$ cat src/rtl/mem_port_arbiter_if.sv
// Handshake bundle between the two cache controllers, the memory port and the arbiter.
// The slave modport is the arbiter's view; master is the view of the caches and memory around it.
interface mem_port_arbiter_if #(
    parameter int ADDR_W = 32,
    parameter int DATA_W = 32
);
    logic              ic_req_valid;
    logic [ADDR_W-1:0] ic_req_addr;
    logic              ic_req_ready;
    logic              ic_resp_valid;
    logic [DATA_W-1:0] ic_resp_data;
    logic              ic_resp_last;

    logic              dc_req_valid;
    logic              dc_req_rw;
    logic [ADDR_W-1:0] dc_req_addr;
    logic              dc_req_ready;
    logic              dc_wdata_valid;
    logic [DATA_W-1:0] dc_wdata;
    logic              dc_wdata_ready;
    logic              dc_resp_valid;
    logic [DATA_W-1:0] dc_resp_data;
    logic              dc_resp_last;

    logic              mem_req_valid;
    logic              mem_req_ready;
    logic              mem_req_rw;
    logic [ADDR_W-1:0] mem_req_addr;
    logic              mem_wdata_valid;
    logic [DATA_W-1:0] mem_wdata;
    logic              mem_wdata_ready;
    logic              mem_resp_valid;
    logic [DATA_W-1:0] mem_resp_data;

    modport slave (
        input  ic_req_valid, ic_req_addr,
        output ic_req_ready, ic_resp_valid, ic_resp_data, ic_resp_last,
        input  dc_req_valid, dc_req_rw, dc_req_addr, dc_wdata_valid, dc_wdata,
        output dc_req_ready, dc_wdata_ready, dc_resp_valid, dc_resp_data, dc_resp_last,
        output mem_req_valid, mem_req_rw, mem_req_addr, mem_wdata_valid, mem_wdata,
        input  mem_req_ready, mem_wdata_ready, mem_resp_valid, mem_resp_data
    );

    modport master (
        output ic_req_valid, ic_req_addr,
        input  ic_req_ready, ic_resp_valid, ic_resp_data, ic_resp_last,
        output dc_req_valid, dc_req_rw, dc_req_addr, dc_wdata_valid, dc_wdata,
        input  dc_req_ready, dc_wdata_ready, dc_resp_valid, dc_resp_data, dc_resp_last,
        input  mem_req_valid, mem_req_rw, mem_req_addr, mem_wdata_valid, mem_wdata,
        output mem_req_ready, mem_wdata_ready, mem_resp_valid, mem_resp_data
    );
endinterface

$ cat src/rtl/mem_port_arbiter.sv
// Round-robin arbiter sharing one line-burst memory port between the icache refill path
// and the dcache refill/writeback path; one line transaction is in flight at a time.
module mem_port_arbiter #(
    parameter int ADDR_W = 32,
    parameter int DATA_W = 32,
    parameter int BEATS  = 4
) (
    input  logic              clk,
    input  logic              reset,
    mem_port_arbiter_if.slave bus,
    output logic              busy,
    output logic              owner,
    output logic              err
);
    localparam int CNT_W = $clog2(BEATS);
    localparam int OFF_W = $clog2(BEATS * DATA_W / 8);

    typedef enum logic [1:0] {
        IDLE  = 2'd0,
        REQ   = 2'd1,
        WDATA = 2'd2,
        RDATA = 2'd3
    } state_e;

    state_e            state_q, state_d;
    logic [CNT_W-1:0]  cnt_q, cnt_d;
    logic [ADDR_W-1:0] addr_q, addr_d;
    logic              rw_q, rw_d;
    logic              owner_q, owner_d;
    logic              err_q, err_d;
    logic              busy_q, busy_d;
    logic              grant_ic_s, grant_dc_s, last_beat_s;

    // Arbitration, burst sequencing and zero-latency routing between the caches and memory.
    always_comb begin
        state_d     = state_q;
        cnt_d       = cnt_q;
        addr_d      = addr_q;
        rw_d        = rw_q;
        owner_d     = owner_q;
        err_d       = err_q;
        grant_ic_s  = 1'b0;
        grant_dc_s  = 1'b0;
        last_beat_s = (cnt_q == CNT_W'(BEATS - 1));

        bus.ic_req_ready    = 1'b0;
        bus.ic_resp_valid   = 1'b0;
        bus.ic_resp_data    = {DATA_W{1'b0}};
        bus.ic_resp_last    = 1'b0;
        bus.dc_req_ready    = 1'b0;
        bus.dc_wdata_ready  = 1'b0;
        bus.dc_resp_valid   = 1'b0;
        bus.dc_resp_data    = {DATA_W{1'b0}};
        bus.dc_resp_last    = 1'b0;
        bus.mem_req_valid   = 1'b0;
        bus.mem_req_rw      = rw_q;
        bus.mem_req_addr    = addr_q;
        bus.mem_wdata_valid = 1'b0;
        bus.mem_wdata       = {DATA_W{1'b0}};

        // A read beat arriving outside a read burst has no destination: drop it and flag it.
        if (bus.mem_resp_valid && (state_q != RDATA)) begin
            err_d = 1'b1;
        end else begin
            err_d = err_q;
        end

        case (state_q)
            IDLE: begin
                if (bus.ic_req_valid && bus.dc_req_valid) begin
                    grant_dc_s = ~owner_q;
                    grant_ic_s = owner_q;
                end else begin
                    grant_dc_s = bus.dc_req_valid;
                    grant_ic_s = bus.ic_req_valid;
                end
                if (grant_dc_s) begin
                    bus.dc_req_ready = 1'b1;
                    addr_d  = {bus.dc_req_addr[ADDR_W-1:OFF_W], {OFF_W{1'b0}}};
                    rw_d    = bus.dc_req_rw;
                    owner_d = 1'b1;
                    state_d = REQ;
                end else if (grant_ic_s) begin
                    bus.ic_req_ready = 1'b1;
                    addr_d  = {bus.ic_req_addr[ADDR_W-1:OFF_W], {OFF_W{1'b0}}};
                    rw_d    = 1'b0;
                    owner_d = 1'b0;
                    state_d = REQ;
                end else begin
                    state_d = IDLE;
                end
            end
            REQ: begin
                bus.mem_req_valid = 1'b1;
                if (bus.mem_req_ready) begin
                    cnt_d   = {CNT_W{1'b0}};
                    state_d = rw_q ? WDATA : RDATA;
                end else begin
                    state_d = REQ;
                end
            end
            WDATA: begin
                bus.mem_wdata_valid = bus.dc_wdata_valid;
                bus.mem_wdata       = bus.dc_wdata;
                bus.dc_wdata_ready  = bus.mem_wdata_ready;
                if (bus.dc_wdata_valid && bus.mem_wdata_ready) begin
                    cnt_d   = cnt_q + CNT_W'(1);
                    state_d = last_beat_s ? IDLE : WDATA;
                end else begin
                    state_d = WDATA;
                end
            end
            RDATA: begin
                if (bus.mem_resp_valid) begin
                    cnt_d   = cnt_q + CNT_W'(1);
                    state_d = last_beat_s ? IDLE : RDATA;
                    if (owner_q) begin
                        bus.dc_resp_valid = 1'b1;
                        bus.dc_resp_data  = bus.mem_resp_data;
                        bus.dc_resp_last  = last_beat_s;
                    end else begin
                        bus.ic_resp_valid = 1'b1;
                        bus.ic_resp_data  = bus.mem_resp_data;
                        bus.ic_resp_last  = last_beat_s;
                    end
                end else begin
                    state_d = RDATA;
                end
            end
            default: begin
                state_d = IDLE;
            end
        endcase

        busy_d = (state_d != IDLE);
    end

    // State, beat counter, latched request and status registers.
    always_ff @(posedge clk or negedge reset) begin
        if (!reset) begin
            state_q <= IDLE;
            cnt_q   <= {CNT_W{1'b0}};
            addr_q  <= {ADDR_W{1'b0}};
            rw_q    <= 1'b0;
            owner_q <= 1'b0;
            err_q   <= 1'b0;
            busy_q  <= 1'b0;
        end else begin
            state_q <= state_d;
            cnt_q   <= cnt_d;
            addr_q  <= addr_d;
            rw_q    <= rw_d;
            owner_q <= owner_d;
            err_q   <= err_d;
            busy_q  <= busy_d;
        end
    end

    assign busy  = busy_q;
    assign owner = owner_q;
    assign err   = err_q;
endmodule

$ cat src/flat_wrapper.sv
// flat-port wrapper written by rule: the top's interface ports become plain ports
module mem_port_arbiter_flat 
#(
    parameter int ADDR_W = 32,
    parameter int DATA_W = 32,
    parameter int BEATS  = 4
)
  (clk, reset, busy, owner, err, bus_ic_req_valid, bus_ic_req_addr, bus_ic_req_ready, bus_ic_resp_valid, bus_ic_resp_data, bus_ic_resp_last, bus_dc_req_valid, bus_dc_req_rw, bus_dc_req_addr, bus_dc_wdata_valid, bus_dc_wdata, bus_dc_req_ready, bus_dc_wdata_ready, bus_dc_resp_valid, bus_dc_resp_data, bus_dc_resp_last, bus_mem_req_valid, bus_mem_req_rw, bus_mem_req_addr, bus_mem_wdata_valid, bus_mem_wdata, bus_mem_req_ready, bus_mem_wdata_ready, bus_mem_resp_valid, bus_mem_resp_data);
  mem_port_arbiter_if #(.ADDR_W(ADDR_W), .DATA_W(DATA_W)) bus_i ();
  input  logic clk;
  input  logic reset;
  output logic busy;
  output logic owner;
  output logic err;
  input wire logic [$bits(bus_i.ic_req_valid)-1:0] bus_ic_req_valid;
  input wire logic [$bits(bus_i.ic_req_addr)-1:0] bus_ic_req_addr;
  output wire logic [$bits(bus_i.ic_req_ready)-1:0] bus_ic_req_ready;
  output wire logic [$bits(bus_i.ic_resp_valid)-1:0] bus_ic_resp_valid;
  output wire logic [$bits(bus_i.ic_resp_data)-1:0] bus_ic_resp_data;
  output wire logic [$bits(bus_i.ic_resp_last)-1:0] bus_ic_resp_last;
  input wire logic [$bits(bus_i.dc_req_valid)-1:0] bus_dc_req_valid;
  input wire logic [$bits(bus_i.dc_req_rw)-1:0] bus_dc_req_rw;
  input wire logic [$bits(bus_i.dc_req_addr)-1:0] bus_dc_req_addr;
  input wire logic [$bits(bus_i.dc_wdata_valid)-1:0] bus_dc_wdata_valid;
  input wire logic [$bits(bus_i.dc_wdata)-1:0] bus_dc_wdata;
  output wire logic [$bits(bus_i.dc_req_ready)-1:0] bus_dc_req_ready;
  output wire logic [$bits(bus_i.dc_wdata_ready)-1:0] bus_dc_wdata_ready;
  output wire logic [$bits(bus_i.dc_resp_valid)-1:0] bus_dc_resp_valid;
  output wire logic [$bits(bus_i.dc_resp_data)-1:0] bus_dc_resp_data;
  output wire logic [$bits(bus_i.dc_resp_last)-1:0] bus_dc_resp_last;
  output wire logic [$bits(bus_i.mem_req_valid)-1:0] bus_mem_req_valid;
  output wire logic [$bits(bus_i.mem_req_rw)-1:0] bus_mem_req_rw;
  output wire logic [$bits(bus_i.mem_req_addr)-1:0] bus_mem_req_addr;
  output wire logic [$bits(bus_i.mem_wdata_valid)-1:0] bus_mem_wdata_valid;
  output wire logic [$bits(bus_i.mem_wdata)-1:0] bus_mem_wdata;
  input wire logic [$bits(bus_i.mem_req_ready)-1:0] bus_mem_req_ready;
  input wire logic [$bits(bus_i.mem_wdata_ready)-1:0] bus_mem_wdata_ready;
  input wire logic [$bits(bus_i.mem_resp_valid)-1:0] bus_mem_resp_valid;
  input wire logic [$bits(bus_i.mem_resp_data)-1:0] bus_mem_resp_data;
  assign bus_i.ic_req_valid = bus_ic_req_valid;
  assign bus_i.ic_req_addr = bus_ic_req_addr;
  assign bus_ic_req_ready = bus_i.ic_req_ready;
  assign bus_ic_resp_valid = bus_i.ic_resp_valid;
  assign bus_ic_resp_data = bus_i.ic_resp_data;
  assign bus_ic_resp_last = bus_i.ic_resp_last;
  assign bus_i.dc_req_valid = bus_dc_req_valid;
  assign bus_i.dc_req_rw = bus_dc_req_rw;
  assign bus_i.dc_req_addr = bus_dc_req_addr;
  assign bus_i.dc_wdata_valid = bus_dc_wdata_valid;
  assign bus_i.dc_wdata = bus_dc_wdata;
  assign bus_dc_req_ready = bus_i.dc_req_ready;
  assign bus_dc_wdata_ready = bus_i.dc_wdata_ready;
  assign bus_dc_resp_valid = bus_i.dc_resp_valid;
  assign bus_dc_resp_data = bus_i.dc_resp_data;
  assign bus_dc_resp_last = bus_i.dc_resp_last;
  assign bus_mem_req_valid = bus_i.mem_req_valid;
  assign bus_mem_req_rw = bus_i.mem_req_rw;
  assign bus_mem_req_addr = bus_i.mem_req_addr;
  assign bus_mem_wdata_valid = bus_i.mem_wdata_valid;
  assign bus_mem_wdata = bus_i.mem_wdata;
  assign bus_i.mem_req_ready = bus_mem_req_ready;
  assign bus_i.mem_wdata_ready = bus_mem_wdata_ready;
  assign bus_i.mem_resp_valid = bus_mem_resp_valid;
  assign bus_i.mem_resp_data = bus_mem_resp_data;
  mem_port_arbiter #(.ADDR_W(ADDR_W), .DATA_W(DATA_W), .BEATS(BEATS)) u_core (.clk(clk), .reset(reset), .bus(bus_i), .busy(busy), .owner(owner), .err(err));
endmodule
$ cat config.mk
export PLATFORM = ihp-sg13g2
export DESIGN_NAME = mem_port_arbiter_flat
export DESIGN_NICKNAME = d
export VERILOG_FILES = /design/src/rtl/mem_port_arbiter_if.sv /design/src/rtl/mem_port_arbiter.sv /design/src/flat_wrapper.sv
export SDC_FILE = /design/constraint.sdc
export NUM_CORES = 1
export LEC_CHECK = 0
export BUFFER_PORTS_ARGS = -buffer_cell sg13g2_buf_4
export CAP_MARGIN = 20
export CORE_ASPECT_RATIO = 0.8
export CORE_UTILIZATION = 39
export CTS_CLUSTER_SIZE = 5
export DETAILED_ROUTE_END_ITERATION = 8
export HOLD_SLACK_MARGIN = 0.08
export PLACE_DENSITY = 0.8
export RECOVER_POWER = 50
export SLEW_MARGIN = 30
export SYNTH_ARGS = -nofsm -noshare
export SYNTH_HDL_FRONTEND = slang
export SYNTH_SLANG_ARGS = --single-unit
$ cat constraint.sdc
create_clock -name clk -period 1.35 [get_ports clk]
set_clock_uncertainty 0.2 [all_clocks]
set_input_delay 0.27 -clock clk [delete_from_list [all_inputs] [get_ports clk]]
set_output_delay 0.27 -clock clk [all_outputs]
set_load 0.1 [all_outputs]
==> results of run 1 <==
## placed cells by master, fill, tap and decap left out, drive strengths merged
cell,instances
a21o,3
a21oi,3
a221oi,1
a22oi,1
and2,100
buf,348
dfrbpq,36
dlygate4sd3,2
inv,8
mux2,58
nand2,6
nand2b,2
nand3,6
nand3b,1
nand4,1
nor2,8
nor2b,5
nor3,2
o21ai,2
or2,2
tielo,4
xor2,1
## metal layers
metal	track usage [%]	share of wire, %
Metal3	17.6	34
Metal2	40.1	54
Metal5	0	0
Metal4	0.688	12
## final cells by class
type | count | area [um2]
clock inverter | 4 | 21.8
multi-input combinational | 202 | 2590
tie | 4 | 29.0
clock buffer | 12 | 152
sequential | 36 | 1770
timing repair buffer | 338 | 6280
fill | 147 | 425
inverter | 4 | 21.8
## state kept, by name, summed over array words and instances, names as in the netlist
signal,count
u_core.state_q,2
u_core.owner,1
u_core.bus.mem_req_rw,1
u_core.busy,1
u_core.bus.mem_req_addr,28
u_core.err,1
u_core.cnt_q,2
## path summary, 6_finish.rpt
kind	start	cells after the start	to	slack, ns
min reg2reg	u_core.err	1	u_core.err	0.12
min	u_core.err	1	u_core.err	0.12
max reg2reg	u_core.state_q[1]	13	u_core.owner	-0.21
max in group asynchronous	reset	3	u_core.bus.mem_req_addr[8]	0.08
min in group asynchronous	reset	2	u_core.bus.mem_req_addr[5]	0.54
max	u_core.state_q[0]	7	bus_ic_resp_data[1]	-0.37
## cells by family (layout without fill, tap and decap cells)
logic type	after synthesis	in the layout	synth area share (%)
simple gates	133	133	26.7
mux	58	58	23.4
flops	36	36	39.1
buf+inv	26	358	7.89
compound gates	10	10	2.42
other cells	1	4	0.161
xor+xnor	1	1	0.322
## power by group
group | internal, mW | total [mW] | switching, mW
Clock | 0.279 | 0.576 | 0.297
Sequential | 2.16 | 2.42 | 0.260
Combinational | 2.93 | 7.73 | 4.80
Total | 5.38 | 10.7 | 5.36
## repair_timing
action	CTS	global route
hold buffers	2	0
gates resized for setup	141	31
setup buffers	16	14
cloned	0	0
setup endpoints to repair	105	133
endpoints found under the hold margin	4	0
pin swaps	12	10
==> impl_metrics.json, run 1 <==
{
  "cp_common_cell": "buf_16",
  "slew-limit-headroom_pct": 89.7,
  "dp_hpwl_mm": 14.9,
  "gr-usage-all-layers_pct": 13.9,
  "final-setup-viol-count": 137,
  "run_status": "complete, but fails checks",
  "grt_pass1_wl_mm": 30.6,
  "cpLargestDelayFamily": "buffers and inverters",
  "grt_max_degree": 9,
  "maxSlewViolCount": 0,
  "fin_util_pct": 96.2,
  "synth_commonest_cells": "and2_1 (100), mux2_1 (58), dfrbpq_1 (36)",
  "overflow": 0,
  "die-area_mm2": 0.0203,
  "worstPathCellList": "nand3_1 > buf_1 > nor2_2 > buf_8 > buf_16 > and2_2 > buf_16",
  "pre_cts_ws_ns": -0.266,
  "synthCells": 265,
  "start_util_pct": 39.9,
  "leakage_nw": 249,
  "worstPathRequired_ns": 0.88,
  "power.density_mw_per_mm2": 987,
  "final_cells": 600,
  "synth_area_mm2": 0.00451,
  "synth_top_cell_area_share_pct": 39.1,
  "clkLatencyLatePin_ns": 0.23,
  "drt_iter0_markers": 481,
  "dp.cells": 556,
  "fin_ws_ns": -0.373,
  "final_area_mm2": 0.0109,
  "final_antenna_net_count": 0,
  "grt_pass1_vias": 3436,
  "path_class": "reg -> out",
  "fmax_mhz": 580,
  "io_pins": 278,
  "ys.flop_type": "dfrbpq_1",
  "diodes": 0,
  "cp-start-kind": "flip-flop",
  "final.min_clock_period_ns": 1.72,
  "dr.pass1.iters": 4,
  "fin_setup_tns_ns": -35.07,
  "layout.nets": 732,
  "taps": 0,
  "tightest_slew_ns": 0.258,
  "ys_seq_elements": 36,
  "ys_top_cells_by_area": "dfrbpq_1 (39%), mux2_1 (23%), and2_1 (20%), buf_8 (5.2%), buf_1 (1.4%)",
  "chipWidth_um": 155,
  "htreeDepth": 3,
  "post_dp_cell_area_mm2": 0.00880,
  "core_area_mm2": 0.0113,
  "slowest_delay_ns": 0.19,
  "routed_wl_mm": 26.5,
  "cts_tree": "done",
  "wl_metal3_mm": 8.95,
  "cts_buffers": 9,
  "power_mw": 10.7,
  "yosysMostFrequentCell": "and2_1",
  "antenna_found_initial": 0,
  "wl_metal2_mm": 14.3,
  "ir_drop_v": 0.0186,
  "via_count": 3744,
  "clockBufferDepth": 2,
  "violations": "negative setup slack",
  "drc_errors": 0,
  "avgSynthCellArea_um2": 17.0,
  "finalHoldViolCount": 0,
  "synth_seq_area_share_pct": 39.1,
  "drv_fanout": 0,
  "drive_gt1_share_pct": 69.7,
  "post-route-period-util_pct": 128,
  "rsz0062_at_grt": "yes",
  "cap_violations": 0,
  "crit_fanout": 6,
  "io_buffers": 265,
  "yosysWarningCount": 1,
  "cp.buffers_inverters": 4,
  "wl_metal4_mm": 3.27,
  "via_per_inst": 6.24,
  "rows": 25,
  "holdWs_ns": 0.125,
  "synthToLayoutAreaGrowth_pct": 141,
  "end_kind": "output pin",
  "gp_congestion": 0.604,
  "crit_arrival_ns": 1.25,
  "yosysTopAreaCell": "dfrbpq_1",
  "path_clk_slew_ns": 0.05,
  "cts_root_buf": "buf_4",
  "die_h_um": 131,
  "synth_cell_types": 27,
  "wl_per_cell_um": 44.1,
  "clkSinkCount": 36,
  "slowest_stage": "dfrbpq_2",
  "worstHoldPathType": "reg -> reg"
}
No activity file was read; power rests on OpenSTA's default activity.
==> run 2, diff against run 1 <==
--- a/config.mk
+++ b/config.mk
@@ -5,12 +5,14 @@
 export SDC_FILE = /design/constraint.sdc
 export NUM_CORES = 1
 export LEC_CHECK = 0
+export ABC_AREA = 1
 export BUFFER_PORTS_ARGS = -buffer_cell sg13g2_buf_4
 export CAP_MARGIN = 20
 export CORE_ASPECT_RATIO = 0.8
-export CORE_UTILIZATION = 39
+export CORE_UTILIZATION = 40
 export CTS_CLUSTER_SIZE = 5
 export DETAILED_ROUTE_END_ITERATION = 8
+export GPL_TIMING_DRIVEN = 0
 export HOLD_SLACK_MARGIN = 0.08
 export PLACE_DENSITY = 0.8
 export RECOVER_POWER = 50
==> constraint.sdc (replaced) <==
create_clock -name clk -period 1.35 [get_ports clk]
set_clock_uncertainty 0.2 [all_clocks]
set_input_delay 0.27 -clock clk [delete_from_list [all_inputs] [get_ports clk]]
set_output_delay 0.27 -clock clk [all_outputs]
set_load 0.05 [all_outputs]
==> run 2 against run 1 <==
Against the previous run: the flow now stops in clock tree synthesis (4_1_cts); synthesized cell count is 62% higher; area after synthesis is 7.7% higher.
==> impl_metrics.json, run 2 <==
{
  "io_buffers": 265,
  "htreeDepth": 3,
  "cts_root_buf": "buf_4",
  "gp_congestion": 0.596,
  "start_util_pct": 41.9,
  "io_pins": 278,
  "clkSinkCount": 36,
  "cts_buffers": 9,
  "synthCells": 430,
  "ys_top_cells_by_area": "dfrbpq_1 (36%), nand2_1 (20%), nand3_1 (12%), nor2_1 (11%), nor2b_1 (6.7%)",
  "ys.flop_type": "dfrbpq_1",
  "error_line": "[ERROR DPL-0038] Utilization greater than 100%, impossible to legalize",
  "synth_area_mm2": 0.00485,
  "synth_seq_area_share_pct": 36.4,
  "dp_hpwl_mm": 18.6,
  "synth_top_cell_area_share_pct": 36.4,
  "avgSynthCellArea_um2": 11.3,
  "ys_seq_elements": 36,
  "stop_stage": "clock tree synthesis (4_1_cts)",
  "synth_commonest_cells": "nand2_1 (135), nor2_1 (73), nand3_1 (64)",
  "postCtsSetupBuffers": 54,
  "cts_resized": 198,
  "clockBufferDepth": 2,
  "synth_cell_types": 17,
  "yosysWarningCount": 1,
  "run_status": "stopped before the end",
  "yosysMostFrequentCell": "nand2_1",
  "die_h_um": 133,
  "yosysTopAreaCell": "dfrbpq_1",
  "cts_hold_buf": 6,
  "chipWidth_um": 158,
  "rows": 25,
  "dp.cells": 731
}
run 2: cell types whose count changed after synthesis, moves of 32 or more:
cell	before	now
nand2_1	6	135
nand3_1	6	64
inv_1	4	40
nor2b_1	4	36
and2_1	100	0
mux2_1	58	0
nor2_1	5	73
run 2: stage by stage:
| step | area, um2 | setup WS, ns | hold slack (ns) | TNS [ns] |
|---|---|---|---|---|
| 3_5_place_dp | 9350 | -0.316 | 0.0781 | -19.37 |
| 3_3_place_gp | 9110 | -0.0434 | 0.0768 | -1.13 |
| 2_1_floorplan | 5270 | -0.123 | 0.0873 | -7.00 |
run 2: logic make-up after synthesis:
group / Yosys count / synth area share (%)
other cells: 1 / 0.150
flops: 36 / 36.4
simple gates: 315 / 51.4
buf+inv: 75 / 11.4
compound gates: 3 / 0.636
==> run 3, diff against run 2 <==
--- a/config.mk
+++ b/config.mk
@@ -8,13 +8,10 @@
 export ABC_AREA = 1
 export BUFFER_PORTS_ARGS = -buffer_cell sg13g2_buf_4
 export CAP_MARGIN = 20
-export CORE_ASPECT_RATIO = 0.8
-export CORE_UTILIZATION = 40
-export CTS_CLUSTER_SIZE = 5
+export CORE_UTILIZATION = 30
 export DETAILED_ROUTE_END_ITERATION = 8
 export GPL_TIMING_DRIVEN = 0
-export HOLD_SLACK_MARGIN = 0.08
-export PLACE_DENSITY = 0.8
+export PLACE_DENSITY_LB_ADDON = 0.15
 export RECOVER_POWER = 50
 export SLEW_MARGIN = 30
 export SYNTH_ARGS = -nofsm -noshare
==> run 3 against run 2 <==
Against the previous run: the flow now finishes, with violations (negative setup slack); area after synthesis did not move; synthesized cell count did not move.
==> impl_metrics.json, run 3 <==
{
  "run_status": "complete, but fails checks",
  "violations": "negative setup slack",
  "wl_per_cell_um": 29.8,
  "rsz0062_at_grt": "yes",
  "synth_top_cell_area_share_pct": 36.4,
  "grt_max_degree": 9,
  "path_class": "reg -> out",
  "grt_pass1_vias": 3991,
  "cts_tree": "done",
  "via_count": 3978,
  "leakage_nw": 448,
  "synth_area_mm2": 0.00485,
  "slew-limit-headroom_pct": 89.1,
  "drive_gt1_share_pct": 55.5,
  "tightest_slew_ns": 0.274,
  "taps": 0,
  "synthToLayoutAreaGrowth_pct": 134,
  "worstPathRequired_ns": 0.88,
  "clockBufferDepth": 2,
  "dp_hpwl_mm": 17.3,
  "post-route-period-util_pct": 119,
  "fmax_mhz": 621,
  "core_area_mm2": 0.0158,
  "synth_commonest_cells": "nand2_1 (135), nor2_1 (73), nand3_1 (64)",
  "io_pins": 278,
  "fin_ws_ns": -0.261,
  "finalHoldViolCount": 0,
  "clkLatencyLatePin_ns": 0.22,
  "synthCells": 430,
  "ys_seq_elements": 36,
  "ir_drop_v": 0.0191,
  "antenna_found_initial": 0,
  "fin_setup_tns_ns": -19.54,
  "crit_arrival_ns": 1.14,
  "path_clk_slew_ns": 0.04,
  "synth_seq_area_share_pct": 36.4,
  "gp_congestion": 0.575,
  "rows": 33,
  "gr-usage-all-layers_pct": 11.4,
  "overflow": 0,
  "cap_violations": 0,
  "synth_cell_types": 17,
  "dr.pass1.iters": 4,
  "crit_fanout": 8,
  "diodes": 0,
  "drt_iter0_markers": 235,
  "clkSinkCount": 36,
  "worstHoldPathType": "in -> reg",
  "power.density_mw_per_mm2": 783,
  "final_antenna_net_count": 0,
  "die-area_mm2": 0.0263,
  "cts_root_buf": "buf_4",
  "ys.flop_type": "dfrbpq_1",
  "layout_common_cells": "buf_4 (152), nand2_1 (131), buf_8 (126)",
  "chipWidth_um": 162,
  "grt_pass1_wl_mm": 32.7,
  "io_buffers": 265,
  "layout.nets": 919,
  "cp-start-kind": "flip-flop",
  "final-setup-viol-count": 115,
  "pre_cts_ws_ns": -0.288,
  "routed_wl_mm": 23.4,
  "end_kind": "output pin",
  "yosysWarningCount": 1,
  "fillCellCount": 672,
  "drc_errors": 0,
  "htreeDepth": 3,
  "avgSynthCellArea_um2": 11.3,
  "final.min_clock_period_ns": 1.61,
  "cts_buffers": 9,
  "largest_reg_flops": 28,
  "start_util_pct": 30.7,
  "maxSlewViolCount": 0,
  "multiInputGateArea_mm2": 0.00292,
  "yosysTopAreaCell": "dfrbpq_1",
  "final_common_cell": "buf_4",
  "die_h_um": 162,
  "ys_top_cells_by_area": "dfrbpq_1 (36%), nand2_1 (20%), nand3_1 (12%), nor2_1 (11%), nor2b_1 (6.7%)",
  "yosysMostFrequentCell": "nand2_1",
  "final-seq-area_mm2": 0.00177,
  "via_per_inst": 5.05,
  "drv_fanout": 0
}
-- run 3: cell counts after synthesis --
No cell type changed its count.
-- run 3: cells by family after synthesis --
family | count (synthesis) | share of synthesized area (%)
buf+inv | 75 | 11.4
simple gates | 315 | 51.4
compound gates | 3 | 0.636
other cells | 1 | 0.150
flops | 36 | 36.4
-- run 3: report_power, final --
part | switching [mW] | total [mW] | internal (mW)
logic | 3.33 | 6.09 | 2.75
registers | 0.176 | 2.27 | 2.10
clock network | 0.268 | 0.546 | 0.278
-- run 3: layout make-up --
| cell class | count | share of cell area [%] |
|---|---|---|
| multi-input combinational | 318 | 25.7 |
| inverter | 43 | 2.38 |
| tie | 4 | 0.255 |
| buffer | 30 | 3.59 |
| sequential | 36 | 15.6 |
| clock buffer | 12 | 1.34 |
| clock inverter | 4 | 0.191 |
| timing repair buffer | 340 | 51.0 |
-- run 3: final timing paths --
path / start / end / slack, ns / cells past startpoint
setup / recovery: u_core.state_q[0] / bus_ic_resp_data[12] / -0.26 / 9
hold / removal: bus_dc_req_rw / u_core.bus.mem_req_rw / 0.03 / 3
setup reg to reg: u_core.state_q[1] / u_core.bus.mem_req_addr[7] / -0.11 / 13
hold reg to reg: u_core.bus.mem_req_addr[19] / u_core.bus.mem_req_addr[19] / 0.10 / 2
max in group asynchronous: reset / u_core.bus.mem_req_addr[30] / 0.01 / 4
min in group asynchronous: reset / u_core.state_q[1] / 0.31 / 2
-- run 3: metrics by stage --
stage / hold slack, ns / utilization [%] / area, um2 / cells / total power [mW]
detailed placement: 0.0975 / 59.2 / 9350 / 731 / 7.00
floorplan: 0.0873 / - / 5270 / 433 / 5.13
global placement: 0.0768 / 57.6 / 9110 / 698 / 6.84
global route: 0.0147 / 71.9 / 11400 / 787 / 9.29
finish: 0.0254 / 71.9 / 11400 / 787 / 8.90
CTS: 0.0211 / 71.0 / 11200 / 785 / 8.74
-- run 3: routing by layer --
metal   track usage (%)  wire length, um  share of wire, %  up-vias
Metal4           0.0690              636               2.7        0
Metal1                -                -                 -     2037
Metal5                0                0                 0        -
Metal2             29.2            12200                52     1842
Metal3             17.8            10600                45       99
-- run 3: timing repair --
item                                   in CTS  in global routing
hold buffers                                0                  0
setup buffers                              40                 17
pin swaps                                  15                 10
resized for setup                         169                 52
setup endpoints to repair                 122                135
endpoints found under the hold margin       0                  0
-- run 3: worst max-delay path, stage by stage, from the launching register on --
cell and delay, ns:
dfrbpq_2 0.20, nand2_2 0.06, inv_2 0.04, nand2_2 0.06
nor2_2 0.10, inv_4 0.06, buf_8 0.08, buf_16 0.08
nor2_2 0.11, buf_8 0.12
==> run 4, diff against run 3 <==
--- a/config.mk
+++ b/config.mk
@@ -13,6 +13,7 @@
 export GPL_TIMING_DRIVEN = 0
 export PLACE_DENSITY_LB_ADDON = 0.15
 export RECOVER_POWER = 50
+export SKIP_LAST_GASP = 1
 export SLEW_MARGIN = 30
 export SYNTH_ARGS = -nofsm -noshare
 export SYNTH_HDL_FRONTEND = slang
==> run 4 against run 3 <==
Against the previous run: the run still ends with negative setup slack unresolved; first-iteration DRC count grew 16%; register-to-register slack improved by 0.10 ns; power shrank 1.4%; critical path depth stayed put; flip-flop and latch count is the same; hold slack about the same; global-route usage is essentially flat; clock power is 1% lower; non-clock buffer count grew 3; via count grew 0.68%; cell area down 1.2%.
==> impl_metrics.json, run 4 (synthesis gave the netlist of run 3 again) <==
{
  "run_status": "complete, but fails checks",
  "violations": "negative setup slack",
  "clkLatencyLatePin_ns": 0.22,
  "via_count": 4005,
  "die_h_um": 162,
  "layout.nets": 922,
  "die-area_mm2": 0.0263,
  "fmax_mhz": 635,
  "hold_path_end": "u_core.bus.mem_req_rw",
  "grt_pass1_wl_mm": 32.7,
  "power.density_mw_per_mm2": 781,
  "dr.pass1.iters": 4,
  "final_cells": 790,
  "r2r_start": "u_core.state_q[1]",
  "drc_errors": 0,
  "final_common_cell": "buf_4",
  "r2r_cells": 11,
  "clkSinkCount": 36,
  "ir_drop_v": 0.0144,
  "min-delay-start": "bus_dc_req_rw",
  "rsz0062_at_grt": "yes",
  "htreeDepth": 3,
  "gp_congestion": 0.575,
  "cts_buffers": 9,
  "cts_hold_buf": 0,
  "taps": 0,
  "rrSetupSlack_ns": -0.01,
  "grt_max_degree": 9,
  "path_class": "reg -> out",
  "drive_gt1_share_pct": 52.8,
  "rows": 33,
  "largest_reg_flops": 28,
  "end_kind": "output pin",
  "dp.cells": 731,
  "clockBufferDepth": 2,
  "diodes": 0,
  "crit_fanout": 8,
  "cts_root_buf": "buf_4",
  "holdPathStages": 3,
  "wl_per_cell_um": 30.4,
  "drv_fanout": 0,
  "grt_pass1_vias": 3971,
  "pre_cts_ws_ns": -0.288,
  "synthToLayoutAreaGrowth_pct": 132,
  "maxSlewViolCount": 0,
  "gr-usage-all-layers_pct": 11.4,
  "chipWidth_um": 162,
  "io_buffers": 265,
  "post-route-period-util_pct": 117,
  "fin_ws_ns": -0.225,
  "core_area_mm2": 0.0158,
  "holdWs_ns": 0.0251,
  "cp-start-kind": "flip-flop",
  "cap_violations": 0,
  "final_antenna_net_count": 0,
  "worstPathRequired_ns": 0.88,
  "final-setup-viol-count": 111,
  "finalHoldViolCount": 0,
  "overflow": 0,
  "worstHoldPathType": "in -> reg",
  "antenna_found_initial": 0,
  "dp_hpwl_mm": 17.3,
  "routed_wl_mm": 24.0,
  "via_per_inst": 5.07,
  "io_pins": 278,
  "crit_arrival_ns": 1.10,
  "path_clk_slew_ns": 0.04,
  "final.min_clock_period_ns": 1.57,
  "tightest_slew_ns": 0.267,
  "start_util_pct": 30.7,
  "cts_tree": "done",
  "layout_common_cells": "buf_4 (145), nand2_1 (134), buf_8 (126)",
  "leakage_nw": 449,
  "r2r-end": "u_core.bus.mem_req_addr[8]",
  "fin_setup_tns_ns": -16.35,
  "drt_iter0_markers": 273,
  "slew-limit-headroom_pct": 89.4
}
==> run 4: changes by cell type in the layout (fill, tap and decap cells not counted) <==
| cell | before | now |
|---|---|---|
| buf_1 | 71 | 89 |
| buf_4 | 152 | 145 |
| buf_2 | 22 | 16 |
| nand2_1 | 131 | 134 |
| nand2_2 | 8 | 5 |
| buf_16 | 10 | 8 |
| inv_1 | 39 | 40 |
| inv_4 | 6 | 5 |
| nor2b_1 | 0 | 1 |
| nor2b_2 | 36 | 35 |
==> run 4: metal layers <==
metal / part of all wire [%] / routed length [um] / global-route usage [%]
Metal5: 0 / 0 / 0
Metal4: 2.2 / 531 / 0.0518
Metal3: 45 / 10800 / 17.9
Metal2: 53 / 12700 / 28.9
==> run 4: worst max-delay path: stages, from the launching register on <==
cell and delay (ns):
dfrbpq_2 0.20, nand2_2 0.06, inv_2 0.04, nand2_2 0.06
nor2_2 0.10, inv_4 0.07, buf_8 0.09, buf_16 0.08
nor2_2 0.08, buf_8 0.11
==> run 4: worst max-delay path by stage <==
stage                                  from                         end  slack [ns]
after floorplan           u_core.state_q[1]         bus_ic_resp_data[0]       -0.12
after global placement    u_core.state_q[1]            bus_mem_wdata[2]       -0.03
after detailed placement   bus_ic_req_valid  u_core.bus.mem_req_addr[6]       -0.29
after CTS                 u_core.state_q[0]        bus_dc_resp_data[20]       -0.21
after global routing      u_core.state_q[0]        bus_dc_resp_data[31]       -0.31
final                     u_core.state_q[0]        bus_dc_resp_data[15]       -0.22
==> run 4: report_power, final <==
| group | total (mW) | internal, mW | switching, mW |
|---|---|---|---|
| Clock | 0.540 | 0.278 | 0.262 |
| Sequential | 2.27 | 2.10 | 0.173 |
| Combinational | 5.97 | 2.63 | 3.34 |
| Total | 8.78 | 5.01 | 3.77 |
==> run 4: layout make-up <==
type                            instances  area [um2]
Buffer                                 31         423
Fill cell                             693        4570
Tie cell                                4        29.0
Timing Repair Buffer                  342        5670
Clock buffer                           12         152
Sequential cell                        36        1770
Multi-Input combinational cell        318        2900
Clock inverter                          4        21.8
Inverter                               43         265
==> run 4: metrics by stage <==
stage               power [mW]  utilization, %  area, um2
floorplan                 5.13               -       5270
global placement          6.84            57.6       9110
detailed placement        7.00            59.2       9350
CTS                       8.67            70.7      11200
global route              9.17            71.1      11200
finish                    8.78            71.1      11200
==> run 4: timing repair <==
action | 4_1_cts | 5_1_grt
pin swaps | 15 | 9
cloned | 0 | 0
hold endpoints to repair | 0 | 0
endpoints found under the setup margin | 122 | 135
resized for setup | 163 | 33
setup buffers | 40 | 18
